[config.mk]
export PLATFORM = ihp-sg13g2
export DESIGN_NAME = dcache_port_arbiter
export DESIGN_NICKNAME = d
export VERILOG_FILES = /design/src/rtl/params_pkg.sv /design/src/rtl/dcache_port_arbiter.sv
export SDC_FILE = /design/constraint.sdc
export NUM_CORES = 1
export LEC_CHECK = 0
export BUFFER_PORTS_ARGS = -buffer_cell sg13g2_buf_2
export CORE_MARGIN = 22
export CORE_UTILIZATION = 35
export CTS_BUF_LIST = sg13g2_buf_4 sg13g2_buf_8
export CTS_CLUSTER_DIAMETER = 80
export DETAILED_ROUTE_END_ITERATION = 16
export PLACE_DENSITY = 0.75
export SLEW_MARGIN = 20
export SYNTH_ARGS = -nofsm -noshare
export SYNTH_HDL_FRONTEND = slang
export SYNTH_SLANG_ARGS = --single-unit
[constraint.sdc]
create_clock -name clk_i -period 0.9 [get_ports clk_i]
set_input_delay 0.135 -clock clk_i [delete_from_list [all_inputs] [get_ports clk_i]]
set_output_delay 0.135 -clock clk_i [all_outputs]
set_load 0.05 [all_outputs]
[src/rtl/params_pkg.sv]
// Shared types for the data-cache port arbitration slice.
// Latency: n/a (types only).
// Backpressure: n/a (types only).
//
// access_size_t : access width carried with every dcache transaction.
// arb_state_t   : ownership state of the single dcache port.
package params_pkg;

  typedef enum logic [1:0] {
    BYTE = 2'd0,
    HALF = 2'd1,
    WORD = 2'd2
  } access_size_t;

  typedef enum logic [1:0] {
    IDLE       = 2'd0,
    LOAD_BUSY  = 2'd1,
    STORE_BUSY = 2'd2
  } arb_state_t;

endpackage

[src/rtl/dcache_port_arbiter.sv]
// Shares one dcache port between the LSU load path and the store-buffer drain.
// Latency: request seen in cycle N drives dc_req_o in N+1; ack is passed through combinationally.
// Backpressure: requesters hold req+payload until their ack; one IDLE bubble between transactions.
//
// Ports:
//   clk_i / rst_i              clock, asynchronous active-low reset
//   load_*                     load requester: req/addr/size in, ack/data out
//   sb_store_*, sb_full_i,     store-buffer requester: req/addr/data/size in, ack out,
//   sb_drain_i                 plus full / finish-mode hints that force store priority
//   dc_*                       dcache request side: req/we/addr/wdata/size out, ack/rdata in
//   busy_o                     a transaction is outstanding
module dcache_port_arbiter
  import params_pkg::*;
#(
  parameter int ADDR_WIDTH       = 32,
  parameter int DATA_WIDTH       = 32,
  parameter int STARVE_LIMIT     = 4,
  parameter int STARVE_CNT_WIDTH = 3
) (
  input  logic                  clk_i,
  input  logic                  rst_i,

  input  logic                  load_req_i,
  input  logic [ADDR_WIDTH-1:0] load_addr_i,
  input  access_size_t          load_size_i,
  output logic                  load_ack_o,
  output logic [DATA_WIDTH-1:0] load_data_o,

  input  logic                  sb_store_req_i,
  input  logic [ADDR_WIDTH-1:0] sb_store_addr_i,
  input  logic [DATA_WIDTH-1:0] sb_store_data_i,
  input  access_size_t          sb_store_size_i,
  output logic                  sb_store_ack_o,
  input  logic                  sb_full_i,
  input  logic                  sb_drain_i,

  output logic                  dc_req_o,
  output logic                  dc_we_o,
  output logic [ADDR_WIDTH-1:0] dc_addr_o,
  output logic [DATA_WIDTH-1:0] dc_wdata_o,
  output access_size_t          dc_size_o,
  input  logic                  dc_ack_i,
  input  logic [DATA_WIDTH-1:0] dc_rdata_i,

  output logic                  busy_o
);

  // STARVE_CNT_WIDTH must be wide enough to represent STARVE_LIMIT itself.
  localparam logic [STARVE_CNT_WIDTH-1:0] STARVE_MAX = STARVE_CNT_WIDTH'(STARVE_LIMIT);

  arb_state_t                  state_q;
  logic [STARVE_CNT_WIDTH-1:0] starve_cnt_q;
  logic                        we_q;
  logic [ADDR_WIDTH-1:0]       addr_q;
  logic [DATA_WIDTH-1:0]       wdata_q;
  access_size_t                size_q;
  logic [DATA_WIDTH-1:0]       rdata_q;

  logic store_wins;
  logic load_wins;
  logic load_done;
  logic store_done;

  // Loads are preferred; a waiting store takes the port when the buffer is
  // under pressure, when loads have starved it long enough, or when no load
  // is competing.
  assign store_wins = sb_store_req_i &&
                      (sb_full_i || sb_drain_i || (starve_cnt_q >= STARVE_MAX) || !load_req_i);
  assign load_wins  = !store_wins && load_req_i;

  assign load_done  = (state_q == LOAD_BUSY)  && dc_ack_i;
  assign store_done = (state_q == STORE_BUSY) && dc_ack_i;

  always_ff @(posedge clk_i or negedge rst_i) begin
    if (!rst_i) begin
      state_q      <= IDLE;
      starve_cnt_q <= '0;
      we_q         <= 1'b0;
      addr_q       <= '0;
      wdata_q      <= '0;
      size_q       <= WORD;
      rdata_q      <= '0;
    end else begin
      case (state_q)
        IDLE: begin
          if (store_wins) begin
            state_q      <= STORE_BUSY;
            we_q         <= 1'b1;
            addr_q       <= sb_store_addr_i;
            wdata_q      <= sb_store_data_i;
            size_q       <= sb_store_size_i;
            starve_cnt_q <= '0;
          end else if (load_wins) begin
            // Write data is left untouched on a load grant.
            state_q <= LOAD_BUSY;
            we_q    <= 1'b0;
            addr_q  <= load_addr_i;
            size_q  <= load_size_i;
            if (sb_store_req_i && (starve_cnt_q < STARVE_MAX)) begin
              starve_cnt_q <= starve_cnt_q + 1'b1;
            end
          end
        end
        LOAD_BUSY: begin
          if (dc_ack_i) begin
            state_q <= IDLE;
            rdata_q <= dc_rdata_i;
          end
        end
        STORE_BUSY: begin
          if (dc_ack_i) begin
            state_q <= IDLE;
          end
        end
        default: state_q <= IDLE;
      endcase
    end
  end

  assign dc_req_o       = (state_q != IDLE);
  assign busy_o         = (state_q != IDLE);
  assign dc_we_o        = we_q;
  assign dc_addr_o      = addr_q;
  assign dc_wdata_o     = wdata_q;
  assign dc_size_o      = size_q;

  // Read data is forwarded in the ack cycle; afterwards the last read value is held.
  assign load_ack_o     = load_done;
  assign load_data_o    = load_done ? dc_rdata_i : rdata_q;
  assign sb_store_ack_o = store_done;

endmodule

==> results of run 1 <==
==> cells in the final DEF (no fill, tap or decap) <==
| cell | n |
|---|---|
| buf_2 | 224 |
| dfrbpq_1 | 102 |
| buf_8 | 78 |
| buf_1 | 73 |
| inv_1 | 46 |
| o21ai_1 | 37 |
| a22oi_1 | 34 |
| and3_1 | 33 |
| mux2_2 | 32 |
| mux2_1 | 32 |
| buf_4 | 11 |
| buf_16 | 4 |
| nand2_2 | 3 |
| and2_1 | 3 |
| a21o_1 | 3 |
| nor2_2 | 2 |
| nor2b_2 | 2 |
| nand3_1 | 2 |
| dfrbpq_2 | 2 |
| inv_4 | 1 |
| inv_2 | 1 |
| nor2_1 | 1 |
| nor4_2 | 1 |
| nand3b_1 | 1 |
| nand2_1 | 1 |
| a21oi_1 | 1 |
| nand2b_1 | 1 |
| nor3_1 | 1 |
==> routing by layer <==
layer | vias up | track usage, % | wire [um]
Metal1 | 2088 | - | -
Metal2 | 1902 | 19.7 | 12800
Metal3 | 64 | 12.8 | 10500
Metal4 | 0 | 0.104 | 307
Metal5 | - | 0 | 0
==> how the worst max path moves through the flow <==
stage,slack [ps],cells past startpoint,startpoint,endpoint
final,-290,6,state_q[0],load_data_o[13]
after global routing,-360,6,state_q[0],load_data_o[13]
after CTS,-290,6,state_q[0],load_data_o[24]
after detailed placement,-210,7,sb_full_i,dc_addr_o[27]
after global placement,-130,6,state_q[0],load_data_o[22]
after floorplan,-180,7,state_q[0],dc_wdata_o[0]
==> power breakdown <==
group	internal, mW	switching [mW]
sequential	9.39	0.708
clock	1.40	1.09
combinational	5.80	6.95
==> cell usage after synthesis <==
cell type	count	area [sq um]
buf_4	5	72.6
o21ai_1	37	336
nor3_1	1	9.07
nand3b_1	1	12.7
a22oi_1	34	369
mux2_1	64	1160
nor2_1	1	7.26
dfrbpq_1	104	5090
nor2b_1	2	18.1
nand2_1	4	29.0
and2_1	3	27.2
buf_2	1	9.07
nor2_2	2	21.8
nand2b_1	1	9.07
a21oi_1	1	9.07
inv_1	39	212
buf_8	3	70.8
nor4_1	1	10.9
inv_2	1	7.26
buf_1	18	131
a21o_1	3	38.1
and3_1	33	419
nand3_1	2	18.1
==> cells by family after synthesis <==
family	Yosys count
buf+inv	67
mux	64
simple gates	51
flops	104
compound gates	75
==> flip-flops by register name (all words and copies together) (netlist names) <==
register and count:
dc_addr_o 32, dc_size_o 2, dc_wdata_o 32, dc_we_o 1
rdata_q 32, starve_cnt_q 3, state_q 2
==> worst max-delay path, delay by kind of cell (launching register included) <==
family / cells / cell delay (ps)
mux: 1 / 170
flops: 1 / 180
buf+inv: 3 / 290
simple gates: 2 / 170
==> repair_timing <==
item	4_1_cts	5_1_grt
hold endpoints to repair	0	0
setup buffers	21	19
endpoints found under the setup margin	126	129
pin swaps	2	5
gates resized for setup	93	18
==> final cells by class <==
type | instances | area [sq um]
multi-input cells | 190 | 2580
clock buffers | 17 | 401
inverters | 40 | 225
repair buffers | 373 | 4340
clock inverters | 8 | 43.5
flip-flops and latches | 104 | 5100
fillers | 1189 | 10200
==> through the flow <==
stage                     util [%]  instance area (sq um)  setup TNS [ps]  instances
after global routing          55.3                  12700          -29320        732
after floorplan                  -                   8320          -11070        361
after global placement        48.8                  11200          -10670        671
after detailed placement      48.9                  11200          -14800        672
after CTS                     54.4                  12500          -26310        716
final                         55.3                  12700          -21590        732
==> impl_metrics.py, run 1 <==
metrics = {
    "run_status": {
        "status": "finished with violations",
        "violations": "max-fanout violations, negative setup slack",
    },
    "worst_setup_path": {
        "rrSetupSlack_ps": -210,
        "r2r_start": "state_q[0]",
        "worst_path_largest_cell_delay_ps": 180,
        "worstPathCellList": "nor2b_2 > nand2_2 > buf_8 > buf_8 > mux2_2 > buf_8",
        "timing.rr.end": "dc_addr_o[1]",
        "worstRegToRegCells": 9,
        "worstPathArrival_ps": 1050,
        "critical_path_required_ps": 760,
        "end_kind": "primary output",
        "slowest_stage": "dfrbpq_2",
        "cp-start-kind": "flip-flop",
        "setup.worst_path.class": "flip-flop to primary output",
        "cpMostUsedCell": "buf_8",
        "crit_fanout": 7,
    },
    "yosys": {
        "synth_seq_cells": 104,
        "synth_compound_area_share_pct": 9.29,
        "synth_comb_area_leader": "multiplexers",
        "ys_seq_area_share_pct": 63.0,
        "syn-num-nets": 500,
        "avgSynthCellArea_sq_um": 22.4,
        "synth.distinct_cells": 23,
        "ys_warn_count": 1,
        "synthSimpleGateAreaFrac_pct": 7.20,
        "muxShareOfSynthArea_pct": 14.3,
        "netlist_area_sq_um": 8090,
        "synth-xor-area-share_pct": 0,
        "synth_cells": 361,
    },
    "die": {
        "taps": 0,
        "start_util_pct": 35.3,
        "die_x_um": 196,
        "die_y_um": 196,
        "num_io_pins": 242,
        "dieArea_sq_um": 38400,
        "fp-row-count": 40,
        "core_sq_um": 22900,
    },
    "timing": {
        "worst_pin_slew_ps": 225,
        "hold_viol": 0,
        "maxSlewHeadroom_pct": 91.0,
        "rsz0062_at_grt": "true",
        "drv_fanout": 1,
        "period_minus_slack_ps": 1190,
        "final.setup.worst_slack_ps": -287,
        "period_share_pct": 132,
        "finalClockSkew_ps": 2.78,
        "slew_viol_final": 0,
        "fmaxAchievable_mhz": 842,
        "holdWs_ps": 49.9,
        "setup_viol": 125,
    },
    "power": {
        "finalPower_mw": 25.4,
        "vdd_ir_drop_max_mv": 29.2,
        "power.density_nw_per_um2": 2000,
        "p_leak_nw": 766,
    },
    "clock_tree": {
        "cts_hold_buf": 0,
        "cts.sinks": 104,
        "htree_levels": 4,
        "clk_pin_slew_worst_paths_ps": 30,
        "cts_buffers": 17,
        "cts_tree": "built",
        "clock_latency_ps": 230,
        "root_buffer": "buf_8",
        "clockBufferDepth": 2,
    },
    "layout": {
        "drive_gt1_share_pct": 49.3,
        "area_growth_pct": 56.8,
        "fin_nets": 865,
        "n_antenna_cell": 0,
    },
    "global_routing": {
        "antenna_found_initial": 0,
        "grt_pass1_vias": 4383,
        "track_usage_pct": 7.93,
        "grt_pass1_wl_mm": 33.7,
        "gr-total-overflow": 0,
        "grt_max_degree": 17,
    },
    "drt": {
        "wl_per_cell_um": 32.3,
        "routed_wirelength_mm": 23.6,
        "drc_errors": 0,
        "num_vias": 4054,
        "first_pass_iters": 4,
        "viasPerCell": 5.54,
        "drt_iter0_drc": 213,
        "ant_nets": 0,
    },
    "hold_path": {
        "whs_path_depth": 2,
        "hold_start": "load_size_i[1]",
        "hold_class": "input pin to flip-flop",
        "holdPathEnd": "dc_size_o[1]",
    },
    "place": {
        "post-place-ws_ps": -211,
        "gp_congestion": 0.610,
        "dp_hpwl_mm": 18.6,
        "port_buffers": 241,
    },
    "job": {
        "drv_cap": 0,
    },
}
No activity file was read; power rests on OpenSTA's default activity.
==> inputs of run 2 (changes only) <==
PLACE_DENSITY = 0.69   (was 0.75)
==> run 2 against run 1 <==
Net effect:
- critical path depth unchanged
- first-iteration DRC count down 6.1%
- the run still ends with max-fanout violations, negative setup slack unresolved
- highest routed layer unchanged
- non-clock buffer count down 6
- power up 0.18%
- global-route usage down 0.13 points
- cell area up 1.1%
- worst hold slack better by 7.8 ps
- combinational power about the same
- largest power group unchanged
==> impl_metrics.py, run 2 (synthesized netlist as in run 1, its figures left out) <==
metrics = {
    "worst_setup_path": {
        "crit_fanout": 7,
        "worstPathArrival_ps": 1040,
        "critical_path_required_ps": 760,
        "cp-start-kind": "flip-flop",
        "end_kind": "primary output",
        "setup.worst_path.class": "flip-flop to primary output",
    },
    "drt": {
        "drt_iter0_drc": 200,
        "wl_metal2_mm": 12.4,
        "first_pass_iters": 4,
        "viasPerCell": 5.52,
        "drc_errors": 0,
        "wl_metal4_um": 189,
        "routed-wl-metal3_mm": 10.4,
        "wl_per_cell_um": 31.7,
        "top_layer": "Metal4",
        "routed_wirelength_mm": 23.0,
        "num_vias": 4008,
        "ant_nets": 0,
    },
    "timing": {
        "maxSlewHeadroom_pct": 92.8,
        "setup-tns-final_ps": -23950,
        "period_share_pct": 130,
        "fmaxAchievable_mhz": 853,
        "slew_viol_final": 0,
        "period_minus_slack_ps": 1170,
        "worst_pin_slew_ps": 180,
        "hold_viol": 0,
        "drv_fanout": 1,
        "final.setup.worst_slack_ps": -272,
        "setup_viol": 115,
        "finalClockSkew_ps": 4.51,
        "holdWs_ps": 57.8,
        "rsz0062_at_grt": "true",
    },
    "layout": {
        "drive_gt1_share_pct": 50.0,
        "area_growth_pct": 58.6,
        "n_antenna_cell": 0,
        "final_cell_area_sq_um": 12800,
        "final_common_cell": "buf_2",
        "fin_nets": 859,
        "final_cell_mix": "buf_2, dfrbpq_1, buf_8",
        "fin_util_pct": 56.0,
    },
    "global_routing": {
        "grt_pass1_vias": 4300,
        "antenna_found_initial": 0,
        "track_usage_pct": 7.81,
        "grt_max_degree": 17,
        "grt_pass1_wl_mm": 33.5,
        "gr-total-overflow": 0,
    },
    "die": {
        "die_x_um": 196,
        "core_sq_um": 22900,
        "die_y_um": 196,
        "taps": 0,
        "start_util_pct": 35.3,
        "dieArea_sq_um": 38400,
        "fp-row-count": 40,
        "num_io_pins": 242,
    },
    "power": {
        "power.density_nw_per_um2": 1980,
        "vdd_ir_drop_max_mv": 23.2,
        "p_leak_nw": 762,
    },
    "run_status": {
        "violations": "max-fanout violations, negative setup slack",
        "status": "finished with violations",
    },
    "clock_tree": {
        "cts_buffers": 17,
        "clk_pin_slew_worst_paths_ps": 30,
        "root_buffer": "buf_8",
        "clockBufferDepth": 2,
        "clock_latency_ps": 230,
        "cts_tree": "built",
        "cts.sinks": 104,
        "htree_levels": 4,
        "cts_hold_buf": 0,
    },
    "place": {
        "post-place-ws_ps": -169,
        "placed_cell_area_sq_um": 11200,
        "dp_hpwl_mm": 18.3,
        "gp_congestion": 0.639,
        "port_buffers": 241,
    },
    "job": {
        "drv_cap": 0,
    },
    "hold_path": {
        "hold_class": "input pin to flip-flop",
    },
}
==> run 2: routing by layer <==
layer   global-route usage, %  vias to the layer above
Metal4                      0                        0
Metal2                   19.0                     1877
Metal1                      -                     2082
Metal3                   12.9                       49
Metal5                      0                        -
==> run 2: critical path: stages, from the launching register on <==
cell	delay [ps]
dfrbpq_2	180
nor2b_2	120
nand2_2	60
buf_8	100
buf_8	90
mux2_2	160
buf_8	100
==> run 2: cell type report <==
| cell class | count | area, sq um |
|---|---|---|
| Clock buffer | 17 | 401 |
| Clock inverter | 8 | 43.5 |
| Fill cell | 1183 | 10100 |
| Inverter | 40 | 225 |
| Multi-Input combinational cell | 190 | 2580 |
| Sequential cell | 104 | 5100 |
| Timing Repair Buffer | 367 | 4490 |
==> run 2: repair_timing <==
action	4_1_cts	5_1_grt
pin swaps	4	5
setup buffers	22	19
endpoints found under the setup margin	124	128
resized for setup	100	27
==> run 2: power by group <==
group	internal (mW)	total (mW)	switching [mW]
combinational	5.90	12.8	6.89
sequential	9.39	10.1	0.692
clock	1.40	2.53	1.13
==> run 2: path summary, 6_finish.rpt <==
path,startpoint,endpoint,slack (ps),depth (start not counted)
setup / recovery,state_q[0],load_data_o[26],-270,6
hold / removal,load_size_i[1],dc_size_o[1],60,2
setup reg to reg,state_q[0],dc_wdata_o[6],-260,10
hold reg to reg,dc_wdata_o[3],dc_wdata_o[3],320,1
max in group asynchronous,rst_i,rdata_q[31],410,3
min in group asynchronous,rst_i,dc_addr_o[21],210,1
==> run 2: per-stage QoR <==
step | total power [mW] | cells
4_1_cts | 25.0 | 715
2_1_floorplan | 17.0 | 361
5_1_grt | 26.4 | 726
3_3_place_gp | 20.3 | 677
3_5_place_dp | 20.5 | 677
6_report | 25.4 | 726
==> inputs of run 3 (changes only) <==
REMOVE_ABC_BUFFERS = 1   (was unset)
==> run 3 against run 2 <==
Net effect:
- the flow still finishes with violations (max-fanout violations, negative setup slack)
- largest power group unchanged
- critical path type unchanged
- sequential share of layout area grew 1.3 points
- count of clock-buffer cells in the layout is the same
- non-clock buffer count fell by 20
- flip-flop and latch count stayed put
- highest routed layer unchanged
- cell count is 2.8% lower
- worst hold slack lost 12 ps
==> impl_metrics.py, run 3 (synthesized netlist as in run 1, its figures left out) <==
metrics = {
    "worst_setup_path": {
        "timing.rr.end": "dc_wdata_o[29]",
        "setup.worst_path.class": "flip-flop to primary output",
        "crit_fanout": 8,
        "worstRegToRegCells": 9,
        "r2r_start": "state_q[0]",
        "cp-start-kind": "flip-flop",
        "worstPathArrival_ps": 1050,
        "end_kind": "primary output",
        "critical_path_required_ps": 760,
        "rrSetupSlack_ps": -250,
    },
    "place": {
        "post-place-ws_ps": -233,
        "dp_hpwl_mm": 18.1,
        "gp_congestion": 0.590,
        "port_buffers": 241,
    },
    "power": {
        "power.density_nw_per_um2": 2010,
        "vdd_ir_drop_max_mv": 19.6,
        "p_leak_nw": 782,
        "finalPower_mw": 25.0,
    },
    "hold_path": {
        "hold_class": "input pin to flip-flop",
        "holdPathEnd": "dc_size_o[1]",
        "whs_path_depth": 2,
        "hold_start": "load_size_i[1]",
    },
    "global_routing": {
        "gr-total-overflow": 0,
        "grt_pass1_wl_mm": 33.6,
        "grt_max_degree": 17,
        "antenna_found_initial": 0,
        "track_usage_pct": 7.86,
        "grt_pass1_vias": 4262,
    },
    "die": {
        "fp-row-count": 40,
        "core_sq_um": 22900,
        "die_y_um": 196,
        "die_x_um": 196,
        "num_io_pins": 242,
        "taps": 0,
        "dieArea_sq_um": 38400,
        "start_util_pct": 35.3,
    },
    "timing": {
        "drv_fanout": 1,
        "holdWs_ps": 45.6,
        "maxSlewHeadroom_pct": 90.5,
        "setup-tns-final_ps": -24210,
        "slew_viol_final": 0,
        "setup_viol": 117,
        "hold_viol": 0,
        "worst_pin_slew_ps": 238,
        "period_share_pct": 132,
        "finalClockSkew_ps": 1.98,
        "period_minus_slack_ps": 1190,
        "final.setup.worst_slack_ps": -288,
        "fmaxAchievable_mhz": 841,
        "rsz0062_at_grt": "true",
    },
    "clock_tree": {
        "cts_buffers": 17,
        "clock_latency_ps": 230,
        "cts_tree": "built",
        "cts.sinks": 104,
        "clockBufferDepth": 2,
        "clk_pin_slew_worst_paths_ps": 30,
        "htree_levels": 4,
        "cts_hold_buf": 0,
        "root_buffer": "buf_8",
    },
    "drt": {
        "ant_nets": 0,
        "first_pass_iters": 4,
        "num_vias": 3958,
        "viasPerCell": 5.61,
        "wl_per_cell_um": 32.7,
        "drt_iter0_drc": 244,
        "drc_errors": 0,
        "wl_metal4_um": 270,
        "wl_metal2_mm": 13.7,
        "routed_wirelength_mm": 23.1,
        "routed-wl-metal3_mm": 9.07,
    },
    "layout": {
        "final_cell_mix": "buf_2, dfrbpq_1, buf_8",
        "fin_nets": 839,
        "drive_gt1_share_pct": 47.6,
        "final_common_cell": "buf_2",
        "area_growth_pct": 53.7,
        "n_antenna_cell": 0,
    },
    "run_status": {
        "status": "finished with violations",
        "violations": "max-fanout violations, negative setup slack",
    },
    "job": {
        "drv_cap": 0,
    },
}
run 3: cell types whose count changed in the layout (fill, tap and decap cells not counted), moves of 2 or more:
cell    before  now
and2_2       0    2
buf_4        9    6
and2_1       3    1
mux2_1      32   56
buf_8       74   76
buf_16      11    5
buf_1       64   50
mux2_2      32    8
run 3: how the worst max path moves through the flow:
stage	to	startpoint	cells after the start
floorplan	dc_addr_o[0]	state_q[1]	4
global placement	dc_addr_o[2]	sb_full_i	8
detailed placement	dc_addr_o[2]	sb_full_i	8
CTS	load_data_o[25]	state_q[0]	6
global route	load_data_o[15]	state_q[0]	6
finish	load_data_o[15]	state_q[0]	6
run 3: metrics by stage:
| step | instances | instance area (sq um) | util [%] |
|---|---|---|---|
| after floorplan | 334 | 7810 | - |
| after global placement | 652 | 10800 | 47.1 |
| after detailed placement | 652 | 10800 | 47.1 |
| after CTS | 696 | 12300 | 53.6 |
| after global routing | 706 | 12400 | 54.2 |
| final | 706 | 12400 | 54.2 |
run 3: power by group:
group | switching, mW | total, mW | internal, mW
clock network | 1.13 | 2.54 | 1.40
logic | 6.85 | 12.4 | 5.52
registers | 0.710 | 10.1 | 9.39
total | 8.69 | 25.0 | 16.3
run 3: layout make-up:
| class | instances | area, sq um |
|---|---|---|
| clock buffers | 17 | 401 |
| clock inverters | 8 | 43.5 |
| fillers | 1177 | 10500 |
| inverters | 40 | 225 |
| multi-input cells | 190 | 2540 |
| flip-flops and latches | 104 | 5100 |
| repair buffers | 347 | 4130 |
run 3: critical path, stage by stage, from the launching register on:
cell and delay, ps:
dfrbpq_2 180, nor2b_2 110, nand2_2 60, buf_8 100
buf_8 90, mux2_1 170, buf_8 110
run 3: timing repair:
| item | in CTS | in global routing |
|---|---|---|
| setup buffers | 19 | 15 |
| pin swaps | 8 | 12 |
| gates cloned | 0 | 0 |
| gates resized for setup | 122 | 23 |
| endpoints found under the setup margin | 133 | 124 |
run 3: layer usage:
metal	track usage, %	vias to the layer above	share of wire (%)
Metal1	-	2030	-
Metal2	21.5	1878	60
Metal3	11.1	50	39
Metal4	0.0693	0	1.2
Metal5	0	-	0
